### src/rtl/tx_command_sequencer.sv
`timescale 1ns/1ps
// ---------------------------------------------------------------------------
// tx_command_sequencer
//
// Sequences the USB transmit path for the AHB-lite slave register block.
// A one-byte command written to the TX control register is checked against
// buffer occupancy, launched with a start strobe, and tracked to completion
// or error. The register block is then told to clear the command. FIFO flush
// sequencing lives here too, so a TX launch and a buffer flush can never
// overlap.
//
// Ports:
//   clk                 system clock, rising edge
//   n_rst               asynchronous reset, active-high (1 = reset)
//   cmd_valid           one-cycle pulse: TX control register written
//   cmd[7:0]            command byte: 1=DATA 2=ACK 3=NAK 4=STALL, else invalid
//   flush_req           one-cycle pulse: flush-buffer register written
//   buffer_occupancy    current FIFO byte count
//   tx_transfer_active  transmitter busy
//   tx_error            transmitter error pulse
//   tx_packet[1:0]      packet type: ACK=0 NAK=1 DATA=2 STALL=3
//   tx_start            one-cycle launch strobe to the transmitter
//   clear               one-cycle FIFO flush strobe
//   busy                high in every state except IDLE
//   done                one-cycle completion pulse
//   cmd_clear           one-cycle pulse to zero TX control, same cycle as done
//   err_code[1:0]       0=OK 1=EMPTY/INVALID 2=TIMEOUT 3=TXERR
//   cmd_overrun         one-cycle pulse: a command or flush request was dropped
// ---------------------------------------------------------------------------
module tx_command_sequencer #(
  parameter int TIMEOUT_CYCLES = 1023,
  parameter int TO_W           = 10
) (
  input  logic       clk,
  input  logic       n_rst,
  input  logic       cmd_valid,
  input  logic [7:0] cmd,
  input  logic       flush_req,
  input  logic [6:0] buffer_occupancy,
  input  logic       tx_transfer_active,
  input  logic       tx_error,
  output logic [1:0] tx_packet,
  output logic       tx_start,
  output logic       clear,
  output logic       busy,
  output logic       done,
  output logic       cmd_clear,
  output logic [1:0] err_code,
  output logic       cmd_overrun
);

  typedef enum logic [2:0] {
    IDLE,
    CHECK,
    START,
    WAIT_ACTIVE,
    WAIT_DONE,
    FLUSH,
    FLUSH_WAIT,
    REPORT
  } state_t;

  localparam logic [TO_W-1:0] TO_MAX = TO_W'(TIMEOUT_CYCLES);

  localparam logic [1:0] ERR_OK      = 2'd0;
  localparam logic [1:0] ERR_INVALID = 2'd1;
  localparam logic [1:0] ERR_TIMEOUT = 2'd2;
  localparam logic [1:0] ERR_TXERR   = 2'd3;

  state_t          state_q, state_d;
  logic [7:0]      cmd_q, cmd_d;
  logic [TO_W-1:0] cnt_q, cnt_d;
  logic [1:0]      tx_packet_q, tx_packet_d;
  logic [1:0]      err_code_q, err_code_d;
  logic            tx_start_q, tx_start_d;
  logic            clear_q, clear_d;
  logic            busy_q, busy_d;
  logic            done_q, done_d;
  logic            cmd_overrun_q, cmd_overrun_d;

  logic            timed_out;
  logic            cmd_known;
  logic [1:0]      cmd_packet;

  // Command byte to transmitter packet encoding; the two numberings differ.
  always_comb begin
    cmd_known  = 1'b1;
    cmd_packet = 2'd0;
    case (cmd_q)
      8'd1:    cmd_packet = 2'd2;
      8'd2:    cmd_packet = 2'd0;
      8'd3:    cmd_packet = 2'd1;
      8'd4:    cmd_packet = 2'd3;
      default: cmd_known  = 1'b0;
    endcase
  end

  assign timed_out = (cnt_q == TO_MAX);

  // Next-state logic. The counter only advances while below TO_MAX, so it
  // saturates rather than wrapping.
  always_comb begin
    state_d       = state_q;
    cmd_d         = cmd_q;
    cnt_d         = cnt_q;
    tx_packet_d   = tx_packet_q;
    err_code_d    = err_code_q;
    cmd_overrun_d = 1'b0;

    case (state_q)
      IDLE: begin
        if (flush_req) begin
          // Flush wins a same-cycle collision; the command is dropped.
          state_d       = FLUSH;
          cmd_overrun_d = cmd_valid;
        end else if (cmd_valid) begin
          cmd_d      = cmd;
          err_code_d = ERR_OK;
          state_d    = CHECK;
        end
      end
      CHECK: begin
        if (!cmd_known || (cmd_q == 8'd1 && buffer_occupancy == 7'd0)) begin
          err_code_d = ERR_INVALID;
          state_d    = REPORT;
        end else begin
          tx_packet_d = cmd_packet;
          state_d     = START;
        end
      end
      START: begin
        cnt_d   = '0;
        state_d = WAIT_ACTIVE;
      end
      WAIT_ACTIVE: begin
        if (tx_transfer_active) begin
          cnt_d   = '0;
          state_d = WAIT_DONE;
        end else if (timed_out) begin
          err_code_d = ERR_TIMEOUT;
          state_d    = REPORT;
        end else if (tx_error) begin
          err_code_d = ERR_TXERR;
          state_d    = REPORT;
        end else begin
          cnt_d = cnt_q + TO_W'(1);
        end
      end
      WAIT_DONE: begin
        if (tx_error) begin
          err_code_d = ERR_TXERR;
          state_d    = REPORT;
        end else if (!tx_transfer_active) begin
          state_d = REPORT;
        end
      end
      FLUSH: begin
        cnt_d   = '0;
        state_d = FLUSH_WAIT;
      end
      FLUSH_WAIT: begin
        if (buffer_occupancy == 7'd0) begin
          state_d = IDLE;
        end else if (timed_out) begin
          err_code_d = ERR_TIMEOUT;
          state_d    = IDLE;
        end else begin
          cnt_d = cnt_q + TO_W'(1);
        end
      end
      REPORT: begin
        state_d = IDLE;
      end
      default: begin
        state_d = IDLE;
      end
    endcase

    // Any request landing while busy is dropped and flagged next cycle.
    if (state_q != IDLE && (cmd_valid || flush_req)) begin
      cmd_overrun_d = 1'b1;
    end

    if (state_d == IDLE) begin
      tx_packet_d = 2'd0;
    end
  end

  // Strobes and status are decoded from the next state so the registered
  // outputs line up with the state they describe.
  always_comb begin
    tx_start_d = (state_d == START);
    clear_d    = (state_d == FLUSH);
    done_d     = (state_d == REPORT);
    busy_d     = (state_d != IDLE);
  end

  always_ff @(posedge clk or posedge n_rst) begin
    if (n_rst) begin
      state_q       <= IDLE;
      cmd_q         <= 8'd0;
      cnt_q         <= '0;
      tx_packet_q   <= 2'd0;
      err_code_q    <= ERR_OK;
      tx_start_q    <= 1'b0;
      clear_q       <= 1'b0;
      busy_q        <= 1'b0;
      done_q        <= 1'b0;
      cmd_overrun_q <= 1'b0;
    end else begin
      state_q       <= state_d;
      cmd_q         <= cmd_d;
      cnt_q         <= cnt_d;
      tx_packet_q   <= tx_packet_d;
      err_code_q    <= err_code_d;
      tx_start_q    <= tx_start_d;
      clear_q       <= clear_d;
      busy_q        <= busy_d;
      done_q        <= done_d;
      cmd_overrun_q <= cmd_overrun_d;
    end
  end

  assign tx_packet   = tx_packet_q;
  assign tx_start    = tx_start_q;
  assign clear       = clear_q;
  assign busy        = busy_q;
  assign done        = done_q;
  // cmd_clear shares the done flop so the two can never drift apart.
  assign cmd_clear   = done_q;
  assign err_code    = err_code_q;
  assign cmd_overrun = cmd_overrun_q;

endmodule

### config.mk
export PLATFORM = ihp-sg13g2
export DESIGN_NAME = tx_command_sequencer
export DESIGN_NICKNAME = d
export VERILOG_FILES = /design/src/rtl/tx_command_sequencer.sv
export SDC_FILE = /design/constraint.sdc
export NUM_CORES = 1
export LEC_CHECK = 0
export BUFFER_PORTS_ARGS = -buffer_cell sg13g2_buf_2
export CAP_MARGIN = 40
export CELL_PAD_IN_SITES_DETAIL_PLACEMENT = 1
export CELL_PAD_IN_SITES_GLOBAL_PLACEMENT = 2
export CORE_MARGIN = 22
export CORE_UTILIZATION = 37
export CTS_CLUSTER_SIZE = 7
export DETAILED_ROUTE_END_ITERATION = 16
export HOLD_SLACK_MARGIN = 0.06
export PLACE_DENSITY = 0.78
export SLEW_MARGIN = 30
export SYNTH_ARGS = -nofsm -noshare
export SYNTH_HDL_FRONTEND = slang
export SYNTH_SLANG_ARGS = --single-unit
### constraint.sdc
create_clock -name clk -period 1.6 [get_ports clk]
set_clock_uncertainty 0.05 [all_clocks]
set_input_delay 0 -clock clk [delete_from_list [all_inputs] [get_ports clk]]
set_output_delay 0 -clock clk [all_outputs]
set_load 0.03 [all_outputs]
==> results.ini, run 1 <==
[timing]
finalHoldViolCount = 0
drv_fanout = 0
layout_min_cycle_time_ns = 1.49
fin_crit_sh = 0.931
tightest_slew_ns = 0.268
relSlewSlack = 0.893
setup_viol = 0
slew_violations = 0
rsz0062_at_grt = false
fin_ws_ns = 0.111
fmax_mhz = 672
tns_ns = 0

[yosys]
yosysWarnings = 1
synth_area_mm2 = 0.00308
syn_inst = 184
synth-seq-area-share = 0.478
synth_flop_cell = dfrbpq_1
ys_ff_latch = 30
ys_types = 32
syn-num-nets = 205
syn_avg_cell_area_um2 = 16.7

[critical_path]
end_kind = register
worst-path-buf-inv = 1
crit_family = simple AND/OR/NAND/NOR gates
crit_fanout = 8
slowest_delay_ns = 0.27
path_cells = and4_2 > and4_2 > nand3b_1 > nand3_1 > or2_2 > buf_1 > o21ai_1
cp_data_required_time_ns = 1.65
cpMostUsedCell = and4_2
cp_slowest_cell = dfrbpq_1
start_kind = register
ff2ff_setup_slack_ns = 0.11
critPathArrivalTime_ns = 1.54
crit_type = reg2reg

[power_and_ir_drop]
cellPowerDensity_mw_per_mm2 = 797
irDropWorstVdd_uv = 5610
p_leak_nw = 264

[route]
drt.antenna.violating_nets = 0
finalWirelength_um = 6560
drt_iter0_markers = 63
vias_per_cell = 6.08
wl_metal4_um = 73
drt_drc_violations_left = 0
wl_metal2_um = 3840
wire_per_inst_um = 27.6
drt_first_pass_iters = 4
wl_metal3_um = 2650
via_count = 1446

[global_routing]
grt_max_degree = 9
antenna_found_initial = 0
track_usage = 0.0533
overflow = 0
grt_pass1_vias = 1552
grt_pass1_wl_um = 10300

[run]
drv_cap = 0

[place]
post-place-ws_ns = 0.0580
hpwl_um = 4990
io_buffers = 30
dp_cells = 215
globalplace.congestion = 0.545
place_area_mm2 = 0.00330

[die]
initial_core_util = 0.390
rows = 23
ios = 31
die_y_um = 135
die_w_um = 135
tap_cells = 0
design.die.area_mm2 = 0.0183
core_mm2 = 0.00789

[clocking]
cts_tree = built
clock-root-buffer = buf_4
cts_buffers = 9
cts.path.max_buffers = 2
cts_sinks = 30
clk_pin_slew_worst_paths_ns = 0.04
clkLatencyLatePin_ns = 0.23
h-tree-depth = 3

[cells_and_area]
finalNetCount = 259
drive_gt1_frac = 0.210
final_cell_mix = buf_2, dfrbpq_1, o21ai_1
area_delta_synth_final_pct = 18.5
final_common_cell = buf_2
layoutNonFillerInstCount = 238
diodes = 0
finish.instance_area_mm2 = 0.00365

[status]
status = finished, final reports clean

[min_path]
hold_path.class = in2reg

[per-stage QoR]
stage,hold WS [ns],power (mW),util
2_1_floorplan,0.0441,2.27,-
3_3_place_gp,0.117,2.44,0.419
3_5_place_dp,0.125,2.49,0.419
4_1_cts,0.0994,2.91,0.462
5_1_grt,0.101,3.08,0.462
6_report,0.103,2.91,0.462
[synth_stat cells (all sizes together) (3+ instances only)]
| master | n | area (um^2) |
|---|---|---|
| and4 | 5 | 74.4 |
| nor2 | 14 | 102 |
| nand3b | 8 | 102 |
| a21oi | 14 | 127 |
| nor4 | 3 | 43.5 |
| buf | 11 | 134 |
| nand2b | 11 | 99.8 |
| nand3 | 5 | 45.4 |
| dfrbpq | 30 | 1470 |
| inv | 9 | 54.4 |
| nand2 | 8 | 61.7 |
| nor3 | 6 | 61.7 |
| or2 | 4 | 36.3 |
| nor2b | 8 | 79.8 |
| mux2 | 13 | 236 |
| o21ai | 24 | 218 |
[power breakdown]
| group | switching [mW] | total [mW] | internal (mW) |
|---|---|---|---|
| combinational | 0.553 | 1.01 | 0.458 |
| sequential | 0.155 | 1.50 | 1.34 |
| clock | 0.188 | 0.397 | 0.209 |
[flip-flops by register name, summed over array words and instances (netlist names)]
signal	cells
cmd_q	8
clear	1
state_q	3
err_code	2
cmd_overrun	1
cmd_clear	1
tx_start	1
busy	1
cnt_q	10
tx_packet	2
[cells by family after synthesis]
kind of cell	share of synthesized area
buffers and inverters	0.0613
XOR/XNOR	0.00472
AO/OA/AOI/OAI	0.127
flip-flops	0.478
multiplexers	0.0767
AND/OR/NAND/NOR	0.252
[routing by layer]
layer / part of all wire / track usage
Metal2: 0.58 / 0.147
Metal5: 0 / 0
Metal3: 0.40 / 0.0753
Metal4: 0.011 / 0
[worst paths after layout]
| check | endpoint | cells past startpoint | from |
|---|---|---|---|
| max in group asynchronous | clear | 5 | n_rst |
| min reg2reg | cmd_q[6] | 1 | cmd_q[6] |
| max | cnt_q[4] | 7 | cnt_q[0] |
| min in group asynchronous | cnt_q[3] | 3 | n_rst |
| min | err_code[0] | 4 | tx_error |
| max reg2reg | cnt_q[4] | 7 | cnt_q[0] |
[worst min-delay path, delay by kind of cell]
family                 cells  cell delay (ns)
AOI/OAI and AO/OA          1             0.09
buffers and inverters      1             0.09
muxes                      1             0.09
and+or+nand+nor            1             0.04
[layout make-up]
class | count | area [um^2]
Multi-Input combinational cell | 134 | 1420
Inverter | 9 | 54.4
Clock buffer | 9 | 131
Sequential cell | 30 | 1470
Fill cell | 542 | 4240
Timing Repair Buffer | 54 | 559
Clock inverter | 2 | 10.9
[what timing repair did]
item                                    in CTS  in global routing
endpoints found under the hold margin       15                  0
hold buffers                                12                  0
resized for setup                            0                  3
setup buffers                                0                  0
endpoints found under the setup margin       0                  8
Power figures use the tool's default switching activity.
==> run 2, diff against run 1 <==
--- a/config.mk
+++ b/config.mk
@@ -9,6 +9,7 @@
 export CAP_MARGIN = 40
 export CELL_PAD_IN_SITES_DETAIL_PLACEMENT = 1
 export CELL_PAD_IN_SITES_GLOBAL_PLACEMENT = 2
+export CORE_ASPECT_RATIO = 0.7
 export CORE_MARGIN = 22
 export CORE_UTILIZATION = 37
 export CTS_CLUSTER_SIZE = 7
==> run 2 against run 1 <==
Cell area is 0.25% higher. Register-to-register slack better by 0.06 ns. Clock-buffer cell count stayed put. Combinational power hardly changed. Sequential power barely moved. Worst hold slack better by 0.0055 ns. Fmax up 4.2%. Wire length decreased by 3.2%. Global-route usage is 0.22 points lower. Die area grew 0.70%. Highest routed layer is now Metal5.
==> results.ini, run 2 (synthesized netlist as in run 1, its figures left out) <==
[power_and_ir_drop]
p_seq_frac = 0.515
irDropWorstVdd_uv = 4830
cellPowerDensity_mw_per_mm2 = 793
p_clk_frac = 0.136
power_switching_uw = 890
internal_power_mw = 2.01
pwr-share-comb = 0.349
p_leak_nw = 282
netSwitchingFraction = 0.307

[clocking]
cts.path.max_buffers = 2
postCtsHoldBufs = 12
cts_tree = built
cts_resized = 0
cts_sinks = 30
post-cts-setup-buffers = 0
clock-root-buffer = buf_4
clk_pin_slew_worst_paths_ns = 0.04
cts_buffers = 9
clkLatencyLatePin_ns = 0.22
h-tree-depth = 3

[timing]
fin_crit_sh = 0.893
finalHoldViolCount = 0
setup_viol = 0
tns_ns = 0
drv_fanout = 0
layout_min_cycle_time_ns = 1.43
fmax_mhz = 700
rsz0062_at_grt = false
relSlewSlack = 0.885
hold_slack_ns = 0.108
slew_violations = 0
tightest_slew_ns = 0.287

[critical_path]
ff2ff_setup_slack_ns = 0.17
critPathArrivalTime_ns = 1.47
r2r_end = cnt_q[5]
r2r_cells = 7
worstReg2RegStart = cnt_q[0]
end_kind = register
crit_type = reg2reg
crit_fanout = 8
start_kind = register
cp_data_required_time_ns = 1.64

[route]
drt_first_pass_iters = 4
via_count = 1494
drt_iter0_markers = 54
wire_per_inst_um = 26.5
drt_drc_violations_left = 0
finalWirelength_um = 6350
drt.antenna.violating_nets = 0
vias_per_cell = 6.23

[die]
core_mm2 = 0.00820
ios = 31
rows = 20
initial_core_util = 0.375
die_w_um = 153
design.die.area_mm2 = 0.0184
die_y_um = 120
tap_cells = 0

[global_routing]
grt_max_degree = 9
antenna_found_initial = 0
grt_pass1_wl_um = 10400
overflow = 0
track_usage = 0.0511
grt_pass1_vias = 1647

[min_path]
min_path_cells = 4
hold_end = err_code[0]
hold_start = tx_error
hold_path.class = in2reg

[cells_and_area]
layoutNonFillerInstCount = 240
finalNetCount = 261
diodes = 0
reg_top3 = cnt_q x10, cmd_q x8, state_q x3
largest_register = cnt_q
area_delta_synth_final_pct = 18.8
final_cell_mix = buf_2, dfrbpq_1, o21ai_1
finish.instance_area_mm2 = 0.00366
drive_gt1_frac = 0.196
fillers = 567
largest_reg_flops = 10
final_common_cell = buf_2

[place]
place_area_mm2 = 0.00332
io_buffers = 30
hpwl_um = 5000
globalplace.congestion = 0.538
dp_cells = 217

[run]
drv_cap = 0

[status]
status = finished, final reports clean

## run 2: cell count changes in the layout (fill, tap and decap cells not counted), sizes merged
cell,before,now
buf,51,53
## run 2: worst max path at each step
stage / from / endpoint / slack [ns] / cells after the start
detailed placement: cnt_q[0] / cnt_q[8] / 0.17 / 7
global route: state_q[1] / cmd_overrun / 0.06 / 6
finish: cnt_q[0] / cnt_q[5] / 0.17 / 7
floorplan: cnt_q[0] / cnt_q[9] / 0.35 / 8
CTS: cnt_q[0] / cnt_q[8] / 0.16 / 7
global placement: cnt_q[0] / cnt_q[9] / 0.26 / 7
## run 2: per-stage QoR
| step | setup WS, ns | utilization | power [mW] |
|---|---|---|---|
| 6_report | 0.171 | 0.446 | 2.90 |
| 5_1_grt | 0.0645 | 0.446 | 3.08 |
| 4_1_cts | 0.155 | 0.446 | 2.92 |
| 3_5_place_dp | 0.174 | 0.405 | 2.50 |
| 3_3_place_gp | 0.264 | 0.405 | 2.45 |
| 2_1_floorplan | 0.351 | - | 2.27 |
## run 2: layout make-up
type / count / area, um^2 / area share
repair buffers: 56 / 572 / 0.156
clock buffers: 9 / 131 / 0.0357
inverters: 9 / 54.4 / 0.0149
flip-flops and latches: 30 / 1470 / 0.402
clock inverters: 2 / 10.9 / 0.00298
multi-input cells: 134 / 1420 / 0.388
## run 2: power by group through the flow
stage / registers [mW] / logic, mW / clock network, mW
finish: 1.49 / 1.01 / 0.393
global route: 1.52 / 1.12 / 0.437
CTS: 1.50 / 1.02 / 0.401
detailed placement: 1.51 / 0.988 / 0
global placement: 1.49 / 0.956 / 0
floorplan: 1.49 / 0.785 / 0
## run 2: critical path, cell delays in order (launching register included)
cell and delay [ns]:
dfrbpq_1 0.25, and4_1 0.19, and4_2 0.23, nand3b_1 0.10, nand3_1 0.10, buf_1 0.20, o21ai_1 0.13, o21ai_1 0.05
## run 2: metal layers
metal | part of all wire | wire, um | global-route usage
Metal2 | 0.53 | 3340 | 0.128
Metal3 | 0.46 | 2890 | 0.0829
Metal4 | 0.016 | 99 | 0
Metal5 | 0.0027 | 17 | 0
==> run 3, diff against run 2 <==
--- a/config.mk
+++ b/config.mk
@@ -15,8 +15,10 @@
 export CTS_CLUSTER_SIZE = 7
 export DETAILED_ROUTE_END_ITERATION = 16
 export HOLD_SLACK_MARGIN = 0.06
+export MAX_ROUTING_LAYER = Metal4
 export PLACE_DENSITY = 0.78
 export SLEW_MARGIN = 30
 export SYNTH_ARGS = -nofsm -noshare
 export SYNTH_HDL_FRONTEND = slang
 export SYNTH_SLANG_ARGS = --single-unit
+export TNS_END_PERCENT = 100
==> run 3 against run 2 <==
Worst hold slack got worse by 0.00061 ns. Non-clock buffer count did not move. Flip-flop and latch count is the same. Sequential share of layout area unchanged. Cell area stayed put. Setup slack better by 0.0061 ns. Global-route usage is 2.1 points higher. First-iteration DRC count shrank 1.9%. Total power hardly changed. Critical path type unchanged. Critical endpoint is now cnt_q[8]. Highest routed layer is now Metal4.
==> results.ini, run 3 (synthesized netlist as in run 1, its figures left out) <==
[die]
ios = 31
core_mm2 = 0.00820
initial_core_util = 0.375
tap_cells = 0
design.die.area_mm2 = 0.0184
die_w_um = 153
rows = 20
die_y_um = 120

[clocking]
clkLatencyLatePin_ns = 0.22
clk_pin_slew_worst_paths_ns = 0.04
cts_buffers = 9
cts.path.max_buffers = 2
h-tree-depth = 3
post-cts-setup-buffers = 0
cts_sinks = 30
cts_tree = built
clock-root-buffer = buf_4

[route]
vias_per_cell = 6.15
drt_iter0_markers = 53
drt.antenna.violating_nets = 0
via_count = 1477
drt_drc_violations_left = 0
finalWirelength_um = 6350
drt_first_pass_iters = 4
wire_per_inst_um = 26.4

[power_and_ir_drop]
cellPowerDensity_mw_per_mm2 = 793
p_leak_nw = 282
irDropWorstVdd_uv = 4850
p_total_mw = 2.90

[critical_path]
worst-path-buf-inv = 1
crit_fanout = 8
cp_data_required_time_ns = 1.65
crit_family = simple AND/OR/NAND/NOR gates
end_kind = register
slowest_delay_ns = 0.25
critPathArrivalTime_ns = 1.47
crit_type = reg2reg
cp_slowest_cell = dfrbpq_1
start_kind = register
path_cells = and4_1 > and4_2 > nand3b_1 > nand3_1 > or2_1 > buf_2 > o21ai_1

[timing]
slew_violations = 0
rsz0062_at_grt = false
tightest_slew_ns = 0.297
hold_slack_ns = 0.108
finalHoldViolCount = 0
drv_fanout = 0
setup_viol = 0
fmax_mhz = 703
relSlewSlack = 0.881
tns_ns = 0
fin_crit_sh = 0.889
layout_min_cycle_time_ns = 1.42

[place]
io_buffers = 30
hpwl_um = 5000
globalplace.congestion = 0.671

[cells_and_area]
drive_gt1_frac = 0.196
largest_reg_flops = 10
reg_top3 = cnt_q x10, cmd_q x8, state_q x3
largest_register = cnt_q
fin_util = 0.446
diodes = 0
final_common_cell = buf_2
area_delta_synth_final_pct = 18.8
finalNetCount = 261
final_cell_mix = buf_2, dfrbpq_1, o21ai_1
fillers = 567

[global_routing]
grt_max_degree = 9
overflow = 0
grt_pass1_vias = 1661
track_usage = 0.0717
antenna_found_initial = 0
grt_pass1_wl_um = 10400

[status]
status = finished, final reports clean

[run]
drv_cap = 0

[min_path]
hold_path.class = in2reg

## run 3: cell counts in the layout (fill, tap and decap cells not counted)
No cell type changed its count.
## run 3: layer usage
layer   up-vias  wire [um]  part of all wire  track usage
Metal5        -          0                 0            -
Metal4        0         31            0.0049            0
Metal3       13       2910              0.46       0.0827
Metal2      686       3410              0.54        0.128
Metal1      778          -                 -            -
## run 3: area by class of cell
class / count / area [um^2] / area share
inverters: 9 / 54.4 / 0.0149
repair buffers: 56 / 572 / 0.156
clock inverters: 2 / 10.9 / 0.00298
clock buffers: 9 / 131 / 0.0357
multi-input cells: 134 / 1420 / 0.388
flip-flops and latches: 30 / 1470 / 0.402
## run 3: through the flow
| stage | instance area (um^2) | setup slack, ns | cells |
|---|---|---|---|
| global placement | 3320 | 0.264 | 217 |
| finish | 3660 | 0.177 | 240 |
| detailed placement | 3320 | 0.174 | 217 |
| CTS | 3660 | 0.155 | 240 |
| global route | 3660 | 0.0645 | 240 |
| floorplan | 3080 | 0.351 | 184 |
## run 3: worst paths after layout
check | from | to | slack, ns | cells after the start
setup / recovery | cnt_q[0] | cnt_q[8] | 0.18 | 7
setup reg to reg | cnt_q[0] | cnt_q[8] | 0.18 | 7
max in group asynchronous | n_rst | busy | 0.61 | 5
hold reg to reg | cnt_q[3] | cnt_q[3] | 0.27 | 2
hold / removal | tx_error | err_code[0] | 0.11 | 4
min in group asynchronous | n_rst | cmd_q[5] | 0.40 | 3
## run 3: worst reg2reg max path, stage by stage, from the launching register on
cell and delay, ns:
dfrbpq_1 0.25, and4_1 0.20, and4_2 0.23, nand3b_1 0.10
nand3_1 0.10, or2_1 0.16, buf_2 0.14, o21ai_1 0.07
## run 3: report_power, final
part | switching [mW] | internal, mW | total, mW
clock network | 0.188 | 0.209 | 0.397
registers | 0.148 | 1.34 | 1.49
logic | 0.556 | 0.454 | 1.01
total | 0.892 | 2.01 | 2.90
## run 3: what timing repair did
action	CTS	global route
resized for setup	0	0
hold buffers	12	0
endpoints found under the hold margin	14	0
